$ cat src/rtl/max_pool_pkg.sv
// Shared definitions for the forward max reduction and the max-unpool accumulator.
package max_pool_pkg;

    localparam int DEFAULT_DATA_WIDTH = 8;
    localparam int DEFAULT_NUM_DATA   = 16;
    localparam int DEFAULT_IDX_WIDTH  = $clog2(DEFAULT_NUM_DATA);

    typedef enum logic {
        EMPTY   = 1'b0,
        PARTIAL = 1'b1
    } acc_state_t;

    // Low bit position of a lane inside a packed lane vector.
    function automatic int lane_lo(input int lane, input int width);
        return lane * width;
    endfunction

endpackage

$ cat src/rtl/max_unpool_acc_16_unpool_lane.sv
// One accumulator lane plus its hit bit. Build option: MAX_UNPOOL_SAT_EN selects a
// saturating add; otherwise the lane add wraps.
module unpool_lane #(
    parameter int DATA_WIDTH = 8
) (
    input  logic                  clk,
    input  logic                  reset,
    input  logic                  clear,
    input  logic                  wr_en,
    input  logic [DATA_WIDTH-1:0] addend,
    output logic [DATA_WIDTH-1:0] next_acc,
    output logic                  next_hit
);

    logic [DATA_WIDTH-1:0] acc;
    logic                  hit;
    logic [DATA_WIDTH-1:0] sum;

`ifdef MAX_UNPOOL_SAT_EN
    logic [DATA_WIDTH:0] wide_sum;
    assign wide_sum = {1'b0, acc} + {1'b0, addend};
    // A carry pins the lane at full scale; later adds cannot move it down.
    assign sum = wide_sum[DATA_WIDTH] ? {DATA_WIDTH{1'b1}} : wide_sum[DATA_WIDTH-1:0];
`else
    assign sum = acc + addend;
`endif

    // Next values include this cycle's write so the emit path can capture them.
    assign next_acc = wr_en ? sum : acc;
    assign next_hit = hit | wr_en;

    always_ff @(posedge clk) begin
        if (reset || clear) begin
            acc <= '0;
            hit <= 1'b0;
        end else if (wr_en) begin
            acc <= sum;
            hit <= 1'b1;
        end
    end

endmodule

$ cat src/rtl/max_unpool_acc_16.sv
// Max-unpool accumulator: scatters (value, idx) tokens into lanes and emits the
// lane vector plus hit mask on each group-closing token. Option: MAX_UNPOOL_SAT_EN.
module max_unpool_acc_16
    import max_pool_pkg::*;
#(
    parameter int DATA_WIDTH = DEFAULT_DATA_WIDTH,
    parameter int NUM_DATA   = DEFAULT_NUM_DATA,
    parameter int IDX_WIDTH  = $clog2(NUM_DATA)
) (
    input  logic                           clk,
    input  logic                           reset,
    input  logic                           in_valid,
    output logic                           in_ready,
    input  logic [DATA_WIDTH-1:0]          in_data,
    input  logic [IDX_WIDTH-1:0]           in_idx,
    input  logic                           in_last,
    output logic                           out_valid,
    input  logic                           out_ready,
    output logic [DATA_WIDTH*NUM_DATA-1:0] out_data_set,
    output logic [NUM_DATA-1:0]            out_hit_mask
);

    acc_state_t                    state;
    logic                          accept;
    logic                          emit;
    logic [DATA_WIDTH*NUM_DATA-1:0] next_data;
    logic [NUM_DATA-1:0]           next_hit;

    assign in_ready = !(out_valid && !out_ready);
    assign accept   = in_valid && in_ready;
    assign emit     = accept && in_last;

    // Out-of-range indices match no lane, so such tokens only advance the group.
    for (genvar i = 0; i < NUM_DATA; i++) begin : g_lane
        unpool_lane #(
            .DATA_WIDTH(DATA_WIDTH)
        ) u_lane (
            .clk     (clk),
            .reset   (reset),
            .clear   (emit),
            .wr_en   (accept && (in_idx == IDX_WIDTH'(i))),
            .addend  (in_data),
            .next_acc(next_data[lane_lo(i, DATA_WIDTH) +: DATA_WIDTH]),
            .next_hit(next_hit[i])
        );
    end

    always_ff @(posedge clk) begin
        if (reset) begin
            state <= EMPTY;
        end else if (accept) begin
            state <= in_last ? EMPTY : PARTIAL;
        end
    end

    // A pop and a fresh emit on the same edge reload without a bubble.
    always_ff @(posedge clk) begin
        if (reset) begin
            out_valid    <= 1'b0;
            out_data_set <= '0;
            out_hit_mask <= '0;
        end else if (emit) begin
            out_valid    <= 1'b1;
            out_data_set <= next_data;
            out_hit_mask <= next_hit;
        end else if (out_valid && out_ready) begin
            out_valid <= 1'b0;
        end
    end

endmodule

$ cat config.mk
export PLATFORM = asap7
export DESIGN_NAME = max_unpool_acc_16
export DESIGN_NICKNAME = d
export VERILOG_FILES = /design/src/rtl/max_pool_pkg.sv /design/src/rtl/max_unpool_acc_16_unpool_lane.sv /design/src/rtl/max_unpool_acc_16.sv
export SDC_FILE = /design/constraint.sdc
export NUM_CORES = 1
export LEC_CHECK = 0
export BUFFER_PORTS_ARGS = -buffer_cell BUFx2_ASAP7_75t_R
export CORE_MARGIN = 1
export CORE_UTILIZATION = 55
export CORNER = TC
export CTS_CLUSTER_DIAMETER = 8
export DETAILED_ROUTE_END_ITERATION = 10
export PLACE_DENSITY = 0.88
export SLEW_MARGIN = 40
export SYNTH_ARGS = -nofsm -noshare
export SYNTH_HDL_FRONTEND = slang
export SYNTH_SLANG_ARGS = --single-unit
$ cat constraint.sdc
# times in ps, capacitances in fF
create_clock -name clk -period 320 [get_ports clk]
set_input_delay 48 -clock clk [delete_from_list [all_inputs] [get_ports clk]]
set_output_delay 48 -clock clk [all_outputs]
set_load 5 [all_outputs]
==> results_dict.tcl, run 1 <==
set metrics [dict create \
    status "complete, but fails checks" \
    violations "negative setup slack" \
    synth_comb_area_leader "simple AND/OR/NAND/NOR gates" \
    synthAdderAreaFrac 0.04383 \
    diodes 0 \
    io_pins 163 \
    yosys.area_share.simple 0.2173 \
    hp-class "in2reg" \
    fin_crit_sh 1.003 \
    yosys.area.top_type "DFFHQNx1" \
    grt_max_degree 70 \
    clock.fmax_mhz 3115 \
    synth.most_common_cell "DFFHQNx1" \
    arrival_ps 401 \
    io_buffers 162 \
    place_ws_ps -52.57 \
    num_rows 79 \
    die_h_um 23.62 \
    fillCellCount 2113 \
    cp_data_required_time_ps 400 \
    grt_pass1_vias 17480 \
    instances_no_fill 2407 \
    power_leakage_uw 0.2974 \
    hpwlAfterDp_mm 4.285 \
    seq_area_um2 84.27 \
    grt_use_total 0.1215 \
    routed_wl_mm 5.792 \
    path_class "reg2reg" \
    synth_xor_area_frac 0.1131 \
    grt_pass1_wl_mm 8.905 \
    maxCapViolations 0 \
    finalNetCount 2264 \
    drv_slew 0 \
    period_minus_slack_ps 321.0 \
    setup_slack_ps -0.9960 \
    cts_buffer_depth 3 \
    hold_viol_final 0 \
    power_density_nw_per_um2 8598 \
    r2r_end "out_data_set[110]" \
    cts.sinks 289 \
    setup_viol 2 \
    dr.pass1.iters 4 \
    min_path_cells 5 \
    async_flop_share 0 \
    synth_nets 2051 \
    finish.instance_area_um2 292.4 \
    overflow 0 \
    regToRegSetupSlack_ps -1 \
    synth_cell_types 41 \
    skew_ps 8.675 \
    cts_buffers 24 \
    clock-root-buffer "BUFx8" \
    start_util 0.5596 \
    die-area_um2 558.0 \
    crit_path_end "out_data_set[110]" \
    ff2ff_path_depth 10 \
    ys_ff_latch 289 \
    clk_latency_ps 95 \
    drtAntennaViolNets 0 \
    ys_warn_count 1 \
    synth_common_cells "289 x DFFHQNx1, 286 x INVx1, 223 x AND2x2, 159 x XNOR2x2, 119 x NAND2x1" \
    synth_top_flop_cell "DFFHQNx1" \
    drc 0 \
    tightest_slew_ps 124.7 \
    fp.coreArea_um2 459.6 \
    worstPathMaxFanout 2 \
    synth_top_area_frac 0.3277 \
    gp_congestion 0.6077 \
    placed_cell_area_um2 278.2 \
    dp.cells 2344 \
    dr.first_iter.drc_count 467 \
    ys_seq_area_frac 0.3277 \
    vias_per_cell 7.848 \
    rsz0062_at_grt "true" \
    num_vias 18890 \
    start_kind "flip-flop" \
    postSynthCellCount 2018 \
    drt-wirelength-per-cell_um 2.406 \
    dieWidth_um 23.62 \
    area_delta_synth_final_pct 13.69 \
    synth_compound_area_frac 0.2063 \
    vdd_drop_max_mv 7.974 \
    critPathCaptureType "flip-flop" \
    synth.cell_area_um2 257.2 \
    cts_tree "done" \
    slew_headroom 0.6103 \
    cp-startpoint "g_lane[13].u_lane.acc[0]" \
    multi_input_area_um2 149.7 \
    avgSynthCellArea_um2 0.1274 \
    path_clk_slew_ps 16 \
    r2r_start "g_lane[13].u_lane.acc[0]" \
    cts_max_level 1 \
    synth.area.top_cells "DFFHQNx1 33%, XNOR2x2 9.9%, AND2x2 7.6%" \
    drive_above_1_share 0.4184 \
]
==> layout by cell type, fill, tap and decap left out, drive strengths merged, types with 8 or more instances in the layout <==
master,instances
AND4,51
XNOR2,162
OR5,13
OR4,18
AO32,29
XOR2,19
BUF,355
CKINVDC,8
MAJ,61
AO221,16
AOI211,17
DFFHQN,289
OA211,17
AOI21,65
AO22,121
AND3,54
AND2,223
OR2,10
NOR2,38
AO21,54
OA21,47
NAND2,120
OAI21,26
OAI22,22
FA,16
OA222,8
INV,298
OR3,67
==> metrics by stage <==
stage | hold slack [ps] | TNS (ps) | power (µW) | utilization
5_1_grt | 16.90 | -19.35 | 2561 | 0.6362
4_1_cts | 15.89 | 0 | 2517 | 0.6334
3_3_place_gp | 52.44 | -1754 | 1408 | 0.6054
6_report | 19.39 | -1.794 | 2514 | 0.6362
2_1_floorplan | 42.71 | -9.797 | 1359 | -
3_5_place_dp | 52.42 | -2075 | 1412 | 0.6054
==> power breakdown <==
part	internal [µW]	switching, µW
sequential	1090	8.02
combinational	117	168
clock	616	515
==> cell families (layout without fill, tap and decap cells) <==
kind of cell	Yosys count	in the layout
buffers and inverters	430	661
adders and majority gates	77	77
and+or+nand+nor	611	611
DFF	289	289
AOI/OAI and AO/OA	430	430
xor gates and xnor gates	181	181
==> metal layers <==
| metal | global-route usage | routed length (µm) |
|---|---|---|
| M7 | 0.0001004 | 0 |
| M6 | 0.0003316 | 0 |
| M5 | 0.02141 | 169 |
| M4 | 0.02967 | 776 |
| M3 | 0.2617 | 2896 |
| M2 | 0.2747 | 1949 |
==> layout make-up <==
class / instances / share of cell area
multi-input combinational: 1299 / 0.5121
sequential: 289 / 0.2882
timing repair buffer: 326 / 0.09704
inverter: 291 / 0.04403
clock buffer: 29 / 0.02922
tap: 158 / 0.01576
clock inverter: 15 / 0.01356
==> sequential cells by signal (all words and copies together) (netlist names) <==
signal / count
g_lane.u_lane.acc: 128
g_lane.u_lane.hit: 16
out_data_set: 128
out_hit_mask: 16
out_valid: 1
==> worst min-delay path by stage <==
stage,start,to,slack [ps]
6_report,in_last,out_valid,19
5_1_grt,in_last,out_valid,17
4_1_cts,in_last,out_valid,16
3_5_place_dp,out_data_set[9],out_data_set[9],52
3_3_place_gp,out_data_set[11],out_data_set[11],52
2_1_floorplan,reset,out_valid,43
==> repair_timing <==
item                       CTS  global route
pin swaps                    0            21
gates resized for setup      0             3
hold buffers                 4             0
hold endpoints to repair     1             0
setup buffers                1            14
setup endpoints to repair    2            27
==> worst max-delay path: stages, from the launching register on <==
cell and delay [ps]:
DFFHQNx1 56, INVx1 16, AND2x4 23, FAx1 27
INVx1 16, MAJx2 31, AO221x1 36, AND3x1 20
OR3x1 30, XNOR2x2 30, AO22x1 22
No activity file was read; power rests on OpenSTA's default activity.
==> run 2, diff against run 1 <==
ABC_AREA = 1   (was unset)
CORE_MARGIN = 3   (was 1)
==> results_dict.tcl, run 2 <==
set metrics [dict create \
    die_h_um 27.85 \
    wl_m3_mm 2.894 \
    num_vias 17670 \
    hp-class "in2reg" \
    avgSynthCellArea_um2 0.1241 \
    cts_setup_buffers 0 \
    io_buffers 162 \
    ff2ff_path_depth 8 \
    finalNetCount 2308 \
    start_kind "flip-flop" \
    overflow 0 \
    ys_seq_area_frac 0.3209 \
    power_leakage_uw 0.2651 \
    rsz0062_at_grt "false" \
    layout_commonest_cell "INVx1" \
    dr.first_iter.drc_count 224 \
    cp_slowest_stage_delay_ps 60 \
    grt_pass1_wl_mm 8.892 \
    finish.instance_area_um2 288.8 \
    clock.fmax_mhz 3232 \
    maxCapViolations 0 \
    num_rows 80 \
    r2r_end "out_data_set[55]" \
    path_class "reg2reg" \
    synth_cell_types 32 \
    cp_data_required_time_ps 393 \
    min_to "out_data_set[0]" \
    synth.area.top_cells "DFFHQNx1 32%, AOI21x1 8.8%, NOR2x1 8.8%" \
    power_density_nw_per_um2 8410 \
    vias_per_cell 7.216 \
    min_path_cells 4 \
    cts_buffers 20 \
    drive_above_1_share 0.2626 \
    slew_headroom 0.5713 \
    cts_buffer_depth 3 \
    async_flop_share 0 \
    cpMostUsedCell "AOI21x1" \
    drt-wirelength-per-cell_um 2.391 \
    io_pins 163 \
    reg_top3 "g_lane.u_lane.acc: 128 flops, out_data_set: 128 flops" \
    period_minus_slack_ps 309.4 \
    path_cells "OA21x2, AND3x1, BUFx6f, NAND2x1, INVx2, NOR2x1, AOI21x1, AOI21x1" \
    fin_crit_sh 0.9669 \
    regToRegSetupSlack_ps 11 \
    synth_top_area_frac 0.3209 \
    arrival_ps 382 \
    placed_cell_area_um2 277.1 \
    wl_m4_um 835 \
    routed_wl_mm 5.856 \
    tightest_slew_ps 137.2 \
    mostFrequentLayoutCells "340 x INVx1, 289 x DFFHQNx1, 262 x NOR2x1, 211 x NAND2x1, 199 x AOI21x1" \
    skew_ps 10.03 \
    synth.cell_area_um2 262.6 \
    cts_max_level 1 \
    r2r_start "out_valid" \
    fillCellCount 2204 \
    synth.most_common_cell "INVx1" \
    critPathCaptureType "flip-flop" \
    yosys.area.top_type "DFFHQNx1" \
    dr.pass1.iters 4 \
    grt_use_total 0.08834 \
    cts_tree "done" \
    drv_slew 0 \
    total_power_uw 2429 \
    drtAntennaViolNets 0 \
    cts.sinks 289 \
    ys_ff_latch 289 \
    drc 0 \
    hpwlAfterDp_mm 4.503 \
    drt-m2-wl_mm 1.981 \
    gp_congestion 0.5998 \
    fp.coreArea_um2 471.2 \
    status "finished, final reports clean" \
    clock-root-buffer "BUFx8" \
    start_util 0.5574 \
    ys_warn_count 1 \
    postSynthCellCount 2116 \
    synth_nets 2149 \
    diodes 0 \
    setup_viol 0 \
    path_clk_slew_ps 18 \
    worstPathMaxFanout 11 \
    synth_top_flop_cell "DFFHQNx1" \
    dieWidth_um 27.85 \
    area_delta_synth_final_pct 9.975 \
    die-area_um2 775.7 \
    clk_latency_ps 93 \
    grt_pass1_vias 16630 \
    vdd_drop_max_mv 6.479 \
    synth_common_cells "347 x INVx1, 289 x DFFHQNx1, 263 x NOR2x1, 212 x NAND2x1, 199 x AOI21x1" \
    grt_max_degree 65 \
    hold_start "in_last" \
    hold_viol_final 0 \
    crit_slowest_cell "DFFHQNx1" \
]
[run 2: cell count changes in the layout (fill, tap and decap cells not counted), moves of 56 or more]
| cell | change |
|---|---|
| NOR2x1 | +228 |
| OR3x1 | -60 |
| BUFx3 | -82 |
| AND2x2 | -141 |
| XOR2x2 | +110 |
| INVx1 | +56 |
| AO22x1 | -95 |
| OAI21x1 | +75 |
| MAJx2 | -58 |
| AOI21x1 | +134 |
| NAND2x1 | +92 |
| XNOR2x2 | -116 |
[run 2: area by class of cell]
| type | count | area (µm²) | share of cell area |
|---|---|---|---|
| multi-input combinational | 1363 | 152.4 | 0.5277 |
| sequential | 289 | 84.27 | 0.2918 |
| timing repair buffer | 242 | 21.43 | 0.07420 |
| inverter | 358 | 16.08 | 0.05568 |
| clock buffer | 22 | 6.167 | 0.02135 |
| tap | 160 | 4.666 | 0.01615 |
| clock inverter | 14 | 3.703 | 0.01282 |
| timing repair inverter | 1 | 0.08748 | 0.0003029 |
[run 2: through the flow]
stage	setup WS (ps)	TNS, ps	cells	utilization	hold WS, ps
2_1_floorplan	3.793	0	2116	-	50.18
3_3_place_gp	0.08932	0	2404	0.5881	52.09
3_5_place_dp	-7.200	-42.13	2404	0.5881	52.74
4_1_cts	4.280	0	2444	0.6098	15.00
5_1_grt	3.374	0	2449	0.6130	16.97
6_report	10.58	0	2449	0.6130	20.57
[run 2: critical path: cells and delay by family, from the launching register on]
family | cells | cell delay [ps]
and+or+nand+nor | 3 | 95
AOI/OAI and AO/OA | 3 | 69
DFF | 1 | 60
buffers and inverters | 2 | 60
[run 2: logic make-up (layout without fill, tap and decap cells)]
logic type               after synthesis  in the layout  share of synthesized area
adder cells (fa/ha/maj)               19             19                    0.01393
flip-flops                           289            289                     0.3209
AND/OR/NAND/NOR                      619            619                     0.2123
buffers and inverters                464            637                    0.09937
XOR/XNOR                             196            196                     0.1210
AO/OA/AOI/OAI                        529            529                     0.2325
[run 2: how the worst max path moves through the flow]
stage / start / to
after floorplan: in_data[0] / out_data_set[44]
after global placement: in_data[0] / g_lane[14].u_lane.acc[6]
after detailed placement: in_data[0] / g_lane[14].u_lane.acc[6]
after CTS: out_valid / out_data_set[126]
after global routing: out_valid / out_data_set[55]
final: out_valid / out_data_set[55]
[run 2: per-layer routing]
metal | global-route usage | share of wire | up-vias
M7 | 0 | 0 | -
M4 | 0.03154 | 0.14 | 136
M1 | - | - | 6830
M3 | 0.1881 | 0.49 | 1123
M5 | 0.01203 | 0.025 | 0
M2 | 0.1939 | 0.34 | 9583
M6 | 0 | 0 | 0
[run 2: power breakdown]
| part | leakage (µW) | total [µW] | internal [µW] | switching, µW |
|---|---|---|---|---|
| sequential | 0.0636 | 1120 | 1100 | 16.6 |
| clock | 0.0124 | 915 | 448 | 467 |
| combinational | 0.189 | 395 | 148 | 247 |
| total | 0.265 | 2430 | 1700 | 731 |
[run 2: what timing repair did]
action                                  4_1_cts  5_1_grt
hold endpoints to repair                      1        0
hold buffers                                  4        0
pin swaps                                     0        0
endpoints found under the setup margin       10       22
resized for setup                             5        3
gates cloned                                  0        1
==> run 3, diff against run 2 <==
REMOVE_ABC_BUFFERS = 1   (was unset)
SETUP_SLACK_MARGIN = 50.0   (was unset)
==> results_dict.tcl, run 3 (synthesis gave the netlist of run 2 again) <==
set metrics [dict create \
    finalNetCount 2407 \
    setup_viol 0 \
    cp_data_required_time_ps 390 \
    hp-class "in2reg" \
    drtAntennaViolNets 0 \
    fp.coreArea_um2 471.2 \
    start_kind "flip-flop" \
    path_cells "OA21x2, BUFx6f, AND3x4, BUFx12f, NAND2x2, BUFx6f, NOR2x2, AO21x2, OAI22x1" \
    critPathCaptureType "flip-flop" \
    drc 0 \
    setup_slack_ps 38.73 \
    crit_slowest_cell "DFFHQNx1" \
    vias_per_cell 7.305 \
    drv_slew 0 \
    timing.critical_path.buf_inv 3 \
    num_rows 80 \
    grt_use_total 0.09025 \
    fin_hold_ws_ps 10.07 \
    cts.sinks 289 \
    dr.first_iter.drc_count 223 \
    cpLargestDelayFamily "compound AO/OA/AOI/OAI gates" \
    dr.pass1.iters 5 \
    power_density_nw_per_um2 8353 \
    io_pins 163 \
    diodes 0 \
    maxCapViolations 0 \
    cp_slowest_stage_delay_ps 54 \
    path_class "reg2reg" \
    mostFrequentLayoutCells "327 x INVx1, 289 x DFFHQNx1, 251 x NOR2x1, 199 x AOI21x1, 188 x NAND2x1" \
    reg_top3 "g_lane.u_lane.acc: 128 flops, out_data_set: 128 flops" \
    tightest_slew_ps 157.0 \
    grt_pass1_vias 16940 \
    grt_max_degree 66 \
    routed_wl_mm 6.298 \
    die_h_um 27.85 \
    hpwlAfterDp_mm 4.453 \
    clock.fmax_mhz 3555 \
    total_power_uw 2555 \
    cpMostUsedCell "BUFx6f" \
    rsz0062_at_grt "true" \
    drt-m2-wl_mm 2.069 \
    setup_tns_ps 0 \
    skew_ps 8.596 \
    layout_commonest_cell "INVx1" \
    wl_m4_um 770 \
    power_leakage_uw 0.3027 \
    cts_max_level 1 \
    area_delta_synth_final_pct 16.44 \
    wl_m3_mm 3.266 \
    hold_viol_final 0 \
    arrival_ps 352 \
    path_clk_slew_ps 16 \
    dieWidth_um 27.85 \
    cts_buffers 21 \
    clock-root-buffer "BUFx8" \
    overflow 0 \
    grt_pass1_wl_mm 9.061 \
    fin_crit_sh 0.8790 \
    io_buffers 162 \
    worstPathMaxFanout 5 \
    clk_latency_ps 93 \
    place_ws_ps 2.285 \
    drt-wirelength-per-cell_um 2.472 \
    slew_headroom 0.5095 \
    num_vias 18610 \
    drive_above_1_share 0.3162 \
    start_util 0.5574 \
    die-area_um2 775.7 \
    cts_buffer_depth 3 \
    fillCellCount 2062 \
    gp_congestion 0.5885 \
    cts_tree "done" \
    vdd_drop_max_mv 8.562 \
    period_minus_slack_ps 281.3 \
    status "finished, final reports clean" \
]
## run 3: repair_timing
action                                 CTS  global route
resized for setup                       67           144
setup endpoints to repair              268           219
hold buffers                             2             0
setup buffers                           23            59
endpoints found under the hold margin    1             0
cloned                                   6             7
pin swaps                               23            49
## run 3: final cells by class
| cell class | count | area, µm² | share of cell area |
|---|---|---|---|
| Multi-Input combinational cell | 1363 | 156.4 | 0.5114 |
| Sequential cell | 289 | 84.27 | 0.2756 |
| Timing Repair Buffer | 337 | 32.78 | 0.1072 |
| Inverter | 358 | 16.56 | 0.05416 |
| Clock buffer | 26 | 7.655 | 0.02503 |
| Tap cell | 160 | 4.666 | 0.01526 |
| Clock inverter | 11 | 3.106 | 0.01015 |
| Timing Repair inverter | 4 | 0.3791 | 0.001240 |
## run 3: tightest hold or removal path: stages
cell and delay [ps]:
BUFx2 14, BUFx2 19, NOR2x2 9, OA21x2 23
## run 3: report_power, final
part	total [µW]	internal, µW	switching, µW
clock network	1010	542	466
logic	427	166	261
registers	1120	1100	16.7
## run 3: path summary, 6_finish.rpt
check	depth (start not counted)	from	slack (ps)	end
setup / recovery	9	out_valid	39	out_data_set[66]
hold / removal	4	out_ready	10	out_valid
setup reg to reg	9	out_valid	39	out_data_set[66]
hold reg to reg	1	out_data_set[64]	52	out_data_set[64]
## run 3: per-stage QoR
stage | instances | utilization | instance area, µm²
5_1_grt | 2548 | 0.6490 | 305.8
3_3_place_gp | 2414 | 0.5899 | 278.0
2_1_floorplan | 2010 | - | 252.4
3_5_place_dp | 2414 | 0.5899 | 278.0
6_report | 2548 | 0.6490 | 305.8
4_1_cts | 2482 | 0.6234 | 293.8
## run 3: per-layer routing
metal	up-vias	part of all wire	track usage
M1	7020	-	-
M2	10260	0.33	0.1936
M3	1161	0.52	0.1969
M4	169	0.12	0.02825
M5	5	0.029	0.01539
M6	0	0.0011	0
M7	-	0	0
